==> src/rtl/imem_loader_pkg.sv <==
// Shared types and constants for the boot-time instruction memory loader.
// Optional checksum state is present only with IMEM_LOADER_CSUM_EN.
package imem_loader_pkg;

   localparam logic [7:0] LOADER_MAGIC = 8'hA5;
   localparam int         CSUM_W       = 8;

   typedef enum logic [2:0] {
      ST_IDLE   = 3'd0,
      ST_LEN_LO = 3'd1,
      ST_LEN_HI = 3'd2,
      ST_DATA   = 3'd3,
`ifdef IMEM_LOADER_CSUM_EN
      ST_CSUM   = 3'd4,
`endif
      ST_DRAIN  = 3'd5,
      ST_RUN    = 3'd6,
      ST_ERROR  = 3'd7
   } loader_state_t;

endpackage

==> src/rtl/imem_loader_packer.sv <==
// Byte-to-word packer: little-endian lane placement, 4th byte strobes a word.
// The completed word is presented combinationally with the final byte.
module byte_to_word_packer (
   input  logic        clk,
   input  logic        reset,
   input  logic        byte_vld_i,
   input  logic        clr_i,
   input  logic [7:0]  byte_i,
   output logic        word_vld_o,
   output logic [31:0] word_o
);

   logic [1:0]  cnt_q;
   logic [23:0] lane_q;

   // byte counter and storage for the three lower lanes
   always_ff @(posedge clk or negedge reset) begin
      if (!reset) begin
         cnt_q  <= 2'd0;
         lane_q <= 24'd0;
      end else if (clr_i) begin
         cnt_q  <= 2'd0;
      end else if (byte_vld_i) begin
         cnt_q <= cnt_q + 2'd1;
         unique case (cnt_q)
            2'd0: lane_q[7:0]   <= byte_i;
            2'd1: lane_q[15:8]  <= byte_i;
            2'd2: lane_q[23:16] <= byte_i;
            2'd3: ;
         endcase
      end
   end

   assign word_vld_o = byte_vld_i && (cnt_q == 2'd3);
   assign word_o     = {byte_i, lane_q};

endmodule

==> src/rtl/imem_loader.sv <==
// Framed byte-stream loader into instruction memory; holds core in reset.
// Define IMEM_LOADER_CSUM_EN to require a trailing mod-256 checksum byte.
module imem_loader
   import imem_loader_pkg::*;
#(
   parameter int IMEM_DEPTH_WORDS = 256,
   parameter int ADDR_W           = 32
) (
   input  logic              clk,
   input  logic              reset,
   input  logic              rx_valid,
   input  logic [7:0]        rx_data,
   output logic              rx_ready,
   output logic              imem_we,
   output logic [ADDR_W-1:0] imem_addr,
   output logic [31:0]       imem_wdata,
   output logic              core_reset,
   output logic              load_done,
   output logic              load_error
);

   localparam int WIDX_W = $clog2(IMEM_DEPTH_WORDS) + 1;

`ifdef IMEM_LOADER_CSUM_EN
   localparam loader_state_t ST_TAIL = ST_CSUM;
`else
   localparam loader_state_t ST_TAIL = ST_DRAIN;
`endif

   loader_state_t     state_q, state_d;
   logic [15:0]       len_q, len_d;
   logic [WIDX_W-1:0] widx_q, widx_d, widx_inc;
   logic              we_q, we_d;
   logic [ADDR_W-1:0] addr_q, addr_d;
   logic [31:0]       wdata_q, wdata_d;
   logic              crst_q, crst_d;
   logic              done_q, done_d;
   logic              err_q, err_d;
`ifdef IMEM_LOADER_CSUM_EN
   logic [CSUM_W-1:0] csum_q, csum_d;
`endif

   logic        rdy;
   logic        xfer;
   logic        in_data;
   logic        word_vld;
   logic [31:0] word;
   logic [15:0] n_full;

   assign xfer     = rx_valid && rdy;
   assign in_data  = (state_q == ST_DATA);
   assign widx_inc = widx_q + WIDX_W'(1);
   assign n_full   = {rx_data, len_q[7:0]};

   byte_to_word_packer u_packer (
      .clk        (clk),
      .reset      (reset),
      .byte_vld_i (xfer && in_data),
      .clr_i      (!in_data),
      .byte_i     (rx_data),
      .word_vld_o (word_vld),
      .word_o     (word)
   );

   // ready decode: the loader accepts bytes only while parsing a frame
   always_comb begin
      rdy = 1'b0;
      unique case (state_q)
         ST_IDLE,
         ST_LEN_LO,
         ST_LEN_HI,
`ifdef IMEM_LOADER_CSUM_EN
         ST_CSUM,
`endif
         ST_DATA:  rdy = 1'b1;
         default:  rdy = 1'b0;
      endcase
   end

   // frame parser, length check, write generation and core release
   always_comb begin
      state_d = state_q;
      len_d   = len_q;
      widx_d  = widx_q;
      we_d    = 1'b0;
      addr_d  = addr_q;
      wdata_d = wdata_q;
      crst_d  = crst_q;
      done_d  = done_q;
      err_d   = err_q;
`ifdef IMEM_LOADER_CSUM_EN
      csum_d  = csum_q;
`endif
      unique case (state_q)
         ST_IDLE: begin
            if (xfer && rx_data == LOADER_MAGIC)
               state_d = ST_LEN_LO;
         end
         ST_LEN_LO: begin
            if (xfer) begin
               len_d   = {len_q[15:8], rx_data};
               state_d = ST_LEN_HI;
            end
         end
         ST_LEN_HI: begin
            if (xfer) begin
               len_d  = n_full;
               widx_d = '0;
               if (32'(n_full) > 32'(IMEM_DEPTH_WORDS)) begin
                  state_d = ST_ERROR;
                  err_d   = 1'b1;
               end else if (n_full == 16'd0) begin
                  state_d = ST_TAIL;
               end else begin
                  state_d = ST_DATA;
               end
            end
         end
         ST_DATA: begin
`ifdef IMEM_LOADER_CSUM_EN
            if (xfer)
               csum_d = csum_q + rx_data;
`endif
            if (word_vld) begin
               we_d    = 1'b1;
               addr_d  = ADDR_W'({widx_q, 2'b00});
               wdata_d = word;
               widx_d  = widx_inc;
               if (32'(widx_inc) == 32'(len_q))
                  state_d = ST_TAIL;
            end
         end
`ifdef IMEM_LOADER_CSUM_EN
         ST_CSUM: begin
            if (xfer) begin
               if (rx_data == csum_q) begin
                  state_d = ST_DRAIN;
               end else begin
                  state_d = ST_ERROR;
                  err_d   = 1'b1;
               end
            end
         end
`endif
         ST_DRAIN: begin
            state_d = ST_RUN;
            crst_d  = 1'b0;
            done_d  = 1'b1;
         end
         default: ;
      endcase
   end

   // state and output registers, cleared asynchronously
   always_ff @(posedge clk or negedge reset) begin
      if (!reset) begin
         state_q <= ST_IDLE;
         len_q   <= 16'd0;
         widx_q  <= '0;
         we_q    <= 1'b0;
         addr_q  <= '0;
         wdata_q <= 32'd0;
         crst_q  <= 1'b1;
         done_q  <= 1'b0;
         err_q   <= 1'b0;
`ifdef IMEM_LOADER_CSUM_EN
         csum_q  <= '0;
`endif
      end else begin
         state_q <= state_d;
         len_q   <= len_d;
         widx_q  <= widx_d;
         we_q    <= we_d;
         addr_q  <= addr_d;
         wdata_q <= wdata_d;
         crst_q  <= crst_d;
         done_q  <= done_d;
         err_q   <= err_d;
`ifdef IMEM_LOADER_CSUM_EN
         csum_q  <= csum_d;
`endif
      end
   end

   assign rx_ready   = rdy;
   assign imem_we    = we_q;
   assign imem_addr  = addr_q;
   assign imem_wdata = wdata_q;
   assign core_reset = crst_q;
   assign load_done  = done_q;
   assign load_error = err_q;

endmodule

==> config.mk <==
export PLATFORM = asap7
export DESIGN_NAME = imem_loader
export DESIGN_NICKNAME = d
export VERILOG_FILES = /design/src/rtl/imem_loader_pkg.sv /design/src/rtl/imem_loader_packer.sv /design/src/rtl/imem_loader.sv
export SDC_FILE = /design/constraint.sdc
export NUM_CORES = 1
export LEC_CHECK = 0
export BUFFER_PORTS_ARGS = -buffer_cell BUFx2_ASAP7_75t_R
export CAP_MARGIN = 20
export CELL_PAD_IN_SITES_DETAIL_PLACEMENT = 0
export CELL_PAD_IN_SITES_GLOBAL_PLACEMENT = 1
export CORE_AREA = 2 2 14 14.2
export CORNER = BC
export DETAILED_ROUTE_END_ITERATION = 16
export DIE_AREA = 0 0 16 16.2
export PLACE_DENSITY_LB_ADDON = 0.3
export SLEW_MARGIN = 25
export SYNTH_ARGS = -nofsm -noshare
export SYNTH_HDL_FRONTEND = slang
export SYNTH_SLANG_ARGS = --single-unit
==> constraint.sdc <==
# times in ps, capacitances in fF
create_clock -name clk -period 420 [get_ports clk]
set_input_delay 42 -clock clk [delete_from_list [all_inputs] [get_ports clk]]
set_output_delay 42 -clock clk [all_outputs]
set_load 5 [all_outputs]
==> reports/qor.csv, run 1 <==
metric,value,unit
"area leader, netlist",DFFASRHQNx1,
most frequent cell after synthesis,DFFASRHQNx1,
postcts setup bufs,0,
largest net degree at the start of global routing,58,
CP Class,reg2reg,
placer's final routability congestion estimate,0.556,
DR WL M4,141,um
Finished Cell Area,80.7,um2
Ys Warns,1,
Die W,16,um
Critical Path Source Type,register,
crit path capture type,register,
final wirelength,1330,um
Crit path arrival time,339,ps
share of post-route cells with drive strength above 1,0.254,
Async SR Flop Fraction,1.00,
max_slew headroom,0.480,
vias,4402,
Initial DRC Count,131,
CTS Buf Count,9,
multi-input logic area,26.3,um2
"Seq/Total Area, Yosys",0.532,
htree depth,3,
fmax,3400,MHz
Slew @ Worst Pin,166,ps
clk sinks,99,
Final Core Density,0.569,
wire per inst,1.89,um
DR WL M3,641,um
FP Rows,44,
TritonRoute pass-1 iters,3,
detailed-route DRC error count,0,
setup violators final,0,
global-route wire length before repair,2110,um
Worst-Skew Late Latency,49,ps
clock-pin slew on the worst setup and hold paths,21,ps
clock skew,3.25,ps
placed cells,691,
Worst VDD drop,3.53,mV
port bufs,56,
Max Cap Viol,0,
overflow left after global routing,0,
power per cell area,18900,nW/um2
IO Pins,80,
"Max FO, Critical Path",57,
Hold Crit Class,in2reg,
Die Height,16.2,um
nets,625,
hold buffer count at cts,0,
routed vias/inst,6.24,
RSZ-0062 raised after global routing,false,
non-filler instance count after layout,706,
synth top area cells,"DFFASRHQNx1 53%, OA21x2 6.5%, NAND2x1 6.1%",
post-route ant nets,0,
post-cts resize count,0,
ANT cells,0,
Die Area,259,um2
Post-synth top cells,"99 x DFFASRHQNx1, 58 x INVx1, 52 x BUFx2",
Final Hold Vio Count,0,
final critical-path required period,294,ps
CTS tree,built,
post-placement cell area,78.8,um2
status,"complete, no violations",
Fin Setup TNS,0,ps
"flops & latches, synth",99,
Worst Path Required,465,ps
Max Slew Vio Count,0,
Syn Area/Cell,0.147,um2
Max Root-Sink Buffers,2,
area grow syn2layout,14.5,%
Leak,36.3,nW
Final period util,0.701,
area share of the largest cell type after synthesis,0.532,
M2 WL,510,um
Seq. cell area,37.5,um2
initial core utilization,0.497,
Cells after Synth,478,
total power,0.00152,W
Unique masters post-synth,35,
# fillers,770,
mapped cell area,70.5,um2
DPL Wire Length,959,um
Root Driver,BUFx4,
core area,142,um2
GRT Overall Usage,0.0631,
Main synth FF type,DFFASRHQNx1,
vias in the first global route,4004,
-- area by class of cell --
type                    count  area share
clock buffers              13      0.0222
clock inverters             2     0.00217
multi-input cells         265       0.326
well taps                  88      0.0318
flip-flops and latches     99       0.465
inverters                  58      0.0316
tie cells                 122      0.0661
repair buffers             59      0.0553
-- registers in the layout, indices dropped and copies added (netlist names) --
signal and flops:
core_reset 1, imem_addr 9, imem_wdata 32, imem_we 1
len_q 16, load_done 1, load_error 1, state_q 3
u_packer.cnt_q 2, u_packer.lane_q 24, widx_q 9
-- layer usage --
layer	global-route usage	part of all wire	up-vias
M7	0	0	-
M6	0	0	0
M5	0.0196	0.030	0
M4	0.0240	0.11	49
M3	0.121	0.48	257
M2	0.143	0.38	2446
M1	-	-	1650
-- layout by cell type, fill, tap and decap left out, types with 6 or more instances in the layout --
| master | n |
|---|---|
| XOR2x2 | 8 |
| DFFASRHQNx1 | 99 |
| BUFx4 | 9 |
| INVx1 | 57 |
| OAI21x1 | 9 |
| NOR2x1 | 37 |
| NAND2x1 | 49 |
| AND3x1 | 7 |
| OR3x1 | 8 |
| XNOR2x2 | 6 |
| TIELOx1 | 23 |
| BUFx2 | 56 |
| TIEHIx1 | 99 |
| AO21x1 | 47 |
| AND4x1 | 6 |
| OA21x2 | 45 |
| AND2x2 | 11 |
-- path summary, 6_finish.rpt --
kind / start / end / slack, ps / cells after the start
setup / recovery: state_q[2]$_DFFE_PN0P_ / widx_q[3]$_DFFE_PN0P_ / 126 / 8
hold / removal: rx_data[6] / u_packer.lane_q[22]$_DFFE_PN0P_ / 17 / 2
setup reg to reg: state_q[2]$_DFFE_PN0P_ / widx_q[3]$_DFFE_PN0P_ / 126 / 8
hold reg to reg: core_reset$_DFFE_PN1P_ / core_reset$_DFFE_PN1P_ / 42 / 1
max in group asynchronous: reset / imem_we$_DFF_PN0_ / 310 / 2
min in group asynchronous: reset / imem_wdata[3]$_DFFE_PN0P_ / 20 / 1
-- power by group --
part	total [W]	internal [W]	leakage (nW)	switching [W]
Combinational	0.000626	0.000311	23.4	0.000315
Sequential	0.000669	0.000539	11.2	0.000130
Clock	0.000229	0.000113	1.65	0.000116
Total	0.00152	0.000963	36.3	0.000561
-- worst max-delay path, stage by stage (launching register included) --
cell         delay (ps)
DFFASRHQNx1          56
INVx1                18
OR3x1                28
OR3x1                56
INVx2                18
BUFx6f               25
NOR2x1               35
AO21x1               22
AO22x1               19
-- stage by stage --
step	setup WS, ps	hold WS (ps)
6_report	126	17.1
5_1_grt	115	14.8
4_1_cts	125	15.7
3_5_place_dp	129	41.7
3_3_place_gp	140	40.3
2_1_floorplan	181	16.2
-- cells by family after synthesis --
group | after synthesis | share of synthesized area
XOR/XNOR | 14 | 0.0319
other | 2 | 0.00124
buffers and inverters | 112 | 0.0931
flip-flops | 99 | 0.532
AND/OR/NAND/NOR | 135 | 0.174
AO/OA/AOI/OAI | 116 | 0.168
Note: power is estimated with default switching activity, not from simulation.
==> run 2: changes to the inputs <==
Settings changed: CORE_AREA 2 2 14 14.2 to 2 2 14.4 14.6, DIE_AREA 0 0 16 16.2 to 0 0 16.4 16.6.
Clock period 420 ps to 278 ps, I/O delays scaled along.
==> run 2 against run 1 <==
  * Sequential cell count stayed put
  * Cell area rose by 1.8%
  * Hold slack worse by 15 ps
  * Combinational power up 54%
  * Final cell count up 2.7%
  * Global-route usage shrank 0.13 points
  * Non-clock buffer count grew 14
  * Setup slack got worse by 93 ps
  * Sequential power rose by 49%
  * Critical path type unchanged
  * Critical endpoint is now state_q[2]$_DFFE_PN0P_
  * Largest power group unchanged
==> reports/qor.csv, run 2 (same netlist as run 1, synthesis figures left out) <==
metric,value,unit
GRT Overall Usage,0.0618,
Worst Path Required,315,ps
"Max FO, Critical Path",7,
post-cts resize count,0,
status,"complete, no violations",
clock-pin slew on the worst setup and hold paths,22,ps
FP Rows,46,
Hold Crit Class,in2reg,
ANT cells,0,
Die Height,16.6,um
max_slew headroom,0.642,
Final period util,0.882,
Worst-Skew Late Latency,50,ps
pre-CTS setup slack,37.3,ps
vias in the first global route,4046,
post-placement cell area,79.6,um2
initial core utilization,0.461,
Critical Path Source Type,register,
Slew @ Worst Pin,115,ps
placer's final routability congestion estimate,0.562,
Finished Cell Area,82.1,um2
DR WL M4,131,um
CP Cell Sequence,OR5x1 -> OR3x2 -> AO32x1 -> OR5x1 -> AOI211x1 -> OA22x2,
final wirelength,1350,um
CTS Buf Count,9,
Fin Setup TNS,0,ps
Final Core Density,0.537,
routed vias/inst,6.04,
setup violators final,0,
area grow syn2layout,16.5,%
Initial DRC Count,139,
CTS tree,built,
Max Root-Sink Buffers,2,
Worst VDD drop,5.02,mV
CP max stage cell,DFFASRHQNx1,
# fillers,819,
Die Area,272,um2
clock skew,3.47,ps
Root Driver,BUFx4,
TritonRoute pass-1 iters,4,
Worst Path Buf+Inv,0,
Hold WS,1.68,ps
CP most frequent cell,OR5x1,
max FFs per register,32,
largest net degree at the start of global routing,56,
wire per inst,1.86,um
DPL Wire Length,983,um
Die W,16.4,um
Leak,37.3,nW
clk sinks,99,
power per cell area,27900,nW/um2
final worst setup slack,32.9,ps
CP Class,reg2reg,
crit path capture type,register,
nets,639,
RSZ-0062 raised after global routing,false,
core area,153,um2
fmax,4080,MHz
Final Hold Vio Count,0,
post-route ant nets,0,
Max Slew Vio Count,0,
Max stage delay on crit path,61,ps
port bufs,56,
"CP delay by family, top",simple AND/OR/NAND/NOR gates,
global-route wire length before repair,2160,um
IO Pins,80,
share of post-route cells with drive strength above 1,0.272,
r2r setup slk,33,ps
M2 WL,532,um
overflow left after global routing,0,
htree depth,3,
detailed-route DRC error count,0,
Max Cap Viol,0,
vias,4382,
most frequent cells in the layout,"99 x DFFASRHQNx1, 99 x TIEHIx1, 63 x BUFx2",
final critical-path required period,245,ps
Crit path arrival time,282,ps
DR WL M3,629,um
run 2: changes by cell type in the layout (fill, tap and decap cells not counted), sizes merged:
cell	previous run	this run
CKINVDC	0	1
INV	60	62
BUF	72	84
run 2: repair_timing:
action                    CTS  global route
setup buffers               0             0
hold endpoints to repair   22             2
hold buffers                5             2
run 2: path summary, 6_finish.rpt:
path                                         from                              end  cells past startpoint
min in group asynchronous                   reset           core_reset$_DFFE_PN1P_                      4
hold reg to reg            core_reset$_DFFE_PN1P_           core_reset$_DFFE_PN1P_                      1
setup reg to reg            widx_q[2]$_DFFE_PN0P_           state_q[2]$_DFFE_PN0P_                      6
hold / removal                         rx_data[1]   u_packer.lane_q[9]$_DFFE_PN0P_                      2
max in group asynchronous                   reset  u_packer.lane_q[21]$_DFFE_PN0P_                      5
setup / recovery            widx_q[2]$_DFFE_PN0P_           state_q[2]$_DFFE_PN0P_                      6
run 2: cell type report:
type,instances,area (um2),share of cell area
clock inverters,5,0.700,0.00852
clock buffers,11,1.33,0.0162
multi-input cells,265,26.3,0.320
repair buffers,73,5.70,0.0694
tie cells,122,5.34,0.0650
well taps,92,2.68,0.0327
flip-flops and latches,99,37.5,0.457
inverters,58,2.55,0.0311
run 2: metal layers:
layer / GRT usage / vias up / share of wire
M1: - / 1679 / -
M2: 0.143 / 2417 / 0.39
M3: 0.114 / 231 / 0.47
M4: 0.0245 / 55 / 0.097
M5: 0.0229 / 0 / 0.039
M6: 0 / 0 / 0
M7: 0 / - / 0
run 2: metrics by stage:
stage               power (W)  cells
global placement      0.00197    702
floorplan             0.00182    598
detailed placement    0.00199    702
finish                0.00229    725
global route          0.00237    725
CTS                   0.00231    723
run 2: worst register-to-register path, stage delays in order (launching register included):
cell and delay [ps]:
DFFASRHQNx1 61, OR5x1 44, OR3x2 36, AO32x1 25, OR5x1 30, AOI211x1 17
OA22x2 21
run 2: report_power, final:
group	switching, W	total (W)	leakage [nW]	internal [W]
combinational	0.000486	0.000964	24.7	0.000478
clock	0.000191	0.000323	1.45	0.000132
sequential	0.000190	0.00100	11.2	0.000814
==> run 3: changes to the inputs <==
Settings changed: GPL_TIMING_DRIVEN set to 0.
==> run 3 against run 2 <==
  * First-iteration DRC count is 42% lower
  * Clock power is 3% lower
  * Critical path type unchanged
  * Largest power group is now combinational cells
  * Register-to-register slack got worse by 17 ps
  * Via count grew 7.5%
  * Setup slack got worse by 17 ps
  * Non-clock buffer count grew 37
==> reports/qor.csv, run 3 (same netlist as run 1, synthesis figures left out) <==
metric,value,unit
Max Cap Viol,0,
max FFs per register,32,
Final Hold Vio Count,0,
routed vias/inst,6.18,
vias in the first global route,4353,
TritonRoute pass-1 iters,4,
Max stage delay on crit path,56,ps
Hold Crit Class,in2reg,
"commonest non-fill, non-tap cell in the layout",BUFx2,
Initial DRC Count,81,
power per cell area,27200,nW/um2
vias,4709,
overflow left after global routing,0,
Crit path arrival time,298,ps
Slew @ Worst Pin,71.8,ps
Die W,16.4,um
placer's final routability congestion estimate,0.554,
Worst Path Buf+Inv,4,
"CP delay by family, top",buffers and inverters,
Final period util,0.941,
CTS tree,built,
post-route ant nets,0,
"Max FO, Critical Path",10,
port bufs,51,
IO Pins,80,
detailed-route DRC error count,0,
Root Driver,BUFx4,
postcts setup bufs,0,
final wirelength,1440,um
Final Core Density,0.554,
Worst VDD drop,4.89,mV
CTS Buf Count,9,
status,"complete, no violations",
Worst Path Required,314,ps
Die Area,272,um2
most frequent cells in the layout,"107 x BUFx2, 99 x DFFASRHQNx1, 99 x TIEHIx1",
DPL Wire Length,1060,um
Leak,39.9,nW
Fin Setup TNS,0,ps
share of post-route cells with drive strength above 1,0.310,
Critical Path Source Type,register,
fmax,3820,MHz
CP max stage cell,DFFASRHQNx1,
nets,676,
Die Height,16.6,um
clock skew,4.37,ps
total power,0.00231,W
ANT cells,0,
global-route wire length before repair,2280,um
RSZ-0062 raised after global routing,false,
initial core utilization,0.461,
hold buffer count at cts,3,
Max Slew Vio Count,0,
core area,153,um2
final worst setup slack,16.3,ps
# fillers,813,
multi-input logic area,26.3,um2
post-cts resize count,0,
wire per inst,1.89,um
htree depth,3,
max_slew headroom,0.775,
CP Class,reg2reg,
final critical-path required period,262,ps
CP Cell Sequence,INVx1 -> OR3x1 -> OR3x1 -> INVx1 -> BUFx2 -> BUFx2 -> OA21x2,
Max Root-Sink Buffers,2,
largest net degree at the start of global routing,49,
pre-CTS setup slack,23.0,ps
area grow syn2layout,20.2,%
Seq. cell area,37.5,um2
clk sinks,99,
Worst-Skew Late Latency,50,ps
crit path capture type,register,
setup violators final,0,
clock-pin slew on the worst setup and hold paths,23,ps
GRT Overall Usage,0.0654,
FP Rows,46,
-- run 3: report_power, final --
group / internal (W) / switching, W / leakage (nW) / total (W)
clock: 0.000133 / 0.000179 / 1.33 / 0.000312
sequential: 0.000814 / 0.000160 / 11.2 / 0.000974
combinational: 0.000500 / 0.000521 / 27.3 / 0.00102
-- run 3: worst reg2reg max path, stage delays in order (launching register included) --
cell         delay, ps
DFFASRHQNx1         56
INVx1               18
OR3x1               28
OR3x1               35
INVx1               22
BUFx2               30
BUFx2               34
OA21x2              25
-- run 3: per-layer routing --
metal | global-route usage | up-vias | routed length, um
M4 | 0.0249 | 55 | 150
M6 | 0 | 0 | 0
M7 | 0 | - | 0
M2 | 0.145 | 2630 | 528
M3 | 0.127 | 271 | 708
M5 | 0.0237 | 0 | 55
M1 | - | 1753 | -
-- run 3: per-stage QoR --
stage | hold slack (ps) | cells | area (um2)
after global routing | 1.29 | 762 | 84.7
final | 1.87 | 762 | 84.7
after CTS | 1.52 | 762 | 84.7
after detailed placement | 34.4 | 743 | 82.8
after floorplan | 2.01 | 598 | 75.7
after global placement | 40.2 | 741 | 82.1
-- run 3: cell type report --
type	instances	area share
Tap cell	92	0.0317
Clock inverter	3	0.00292
Clock buffer	13	0.0174
Sequential cell	99	0.443
Inverter	58	0.0299
Tie cell	122	0.0630
Timing Repair Buffer	56	0.0542
Buffer	54	0.0475
Multi-Input combinational cell	265	0.311
-- run 3: path summary, 6_finish.rpt --
path	start	to	slack (ps)	cells after the start
worst min register to register	core_reset$_DFFE_PN1P_	core_reset$_DFFE_PN1P_	42	1
min in group asynchronous	reset	imem_wdata[1]$_DFFE_PN0P_	10	4
worst max-delay path	state_q[2]$_DFFE_PN0P_	imem_addr[2]$_DFFE_PN0P_	16	7
worst max register to register	state_q[2]$_DFFE_PN0P_	imem_addr[2]$_DFFE_PN0P_	16	7
worst min-delay path	rx_data[7]	u_packer.lane_q[15]$_DFFE_PN0P_	2	2
max in group asynchronous	reset	core_reset$_DFFE_PN1P_	230	4
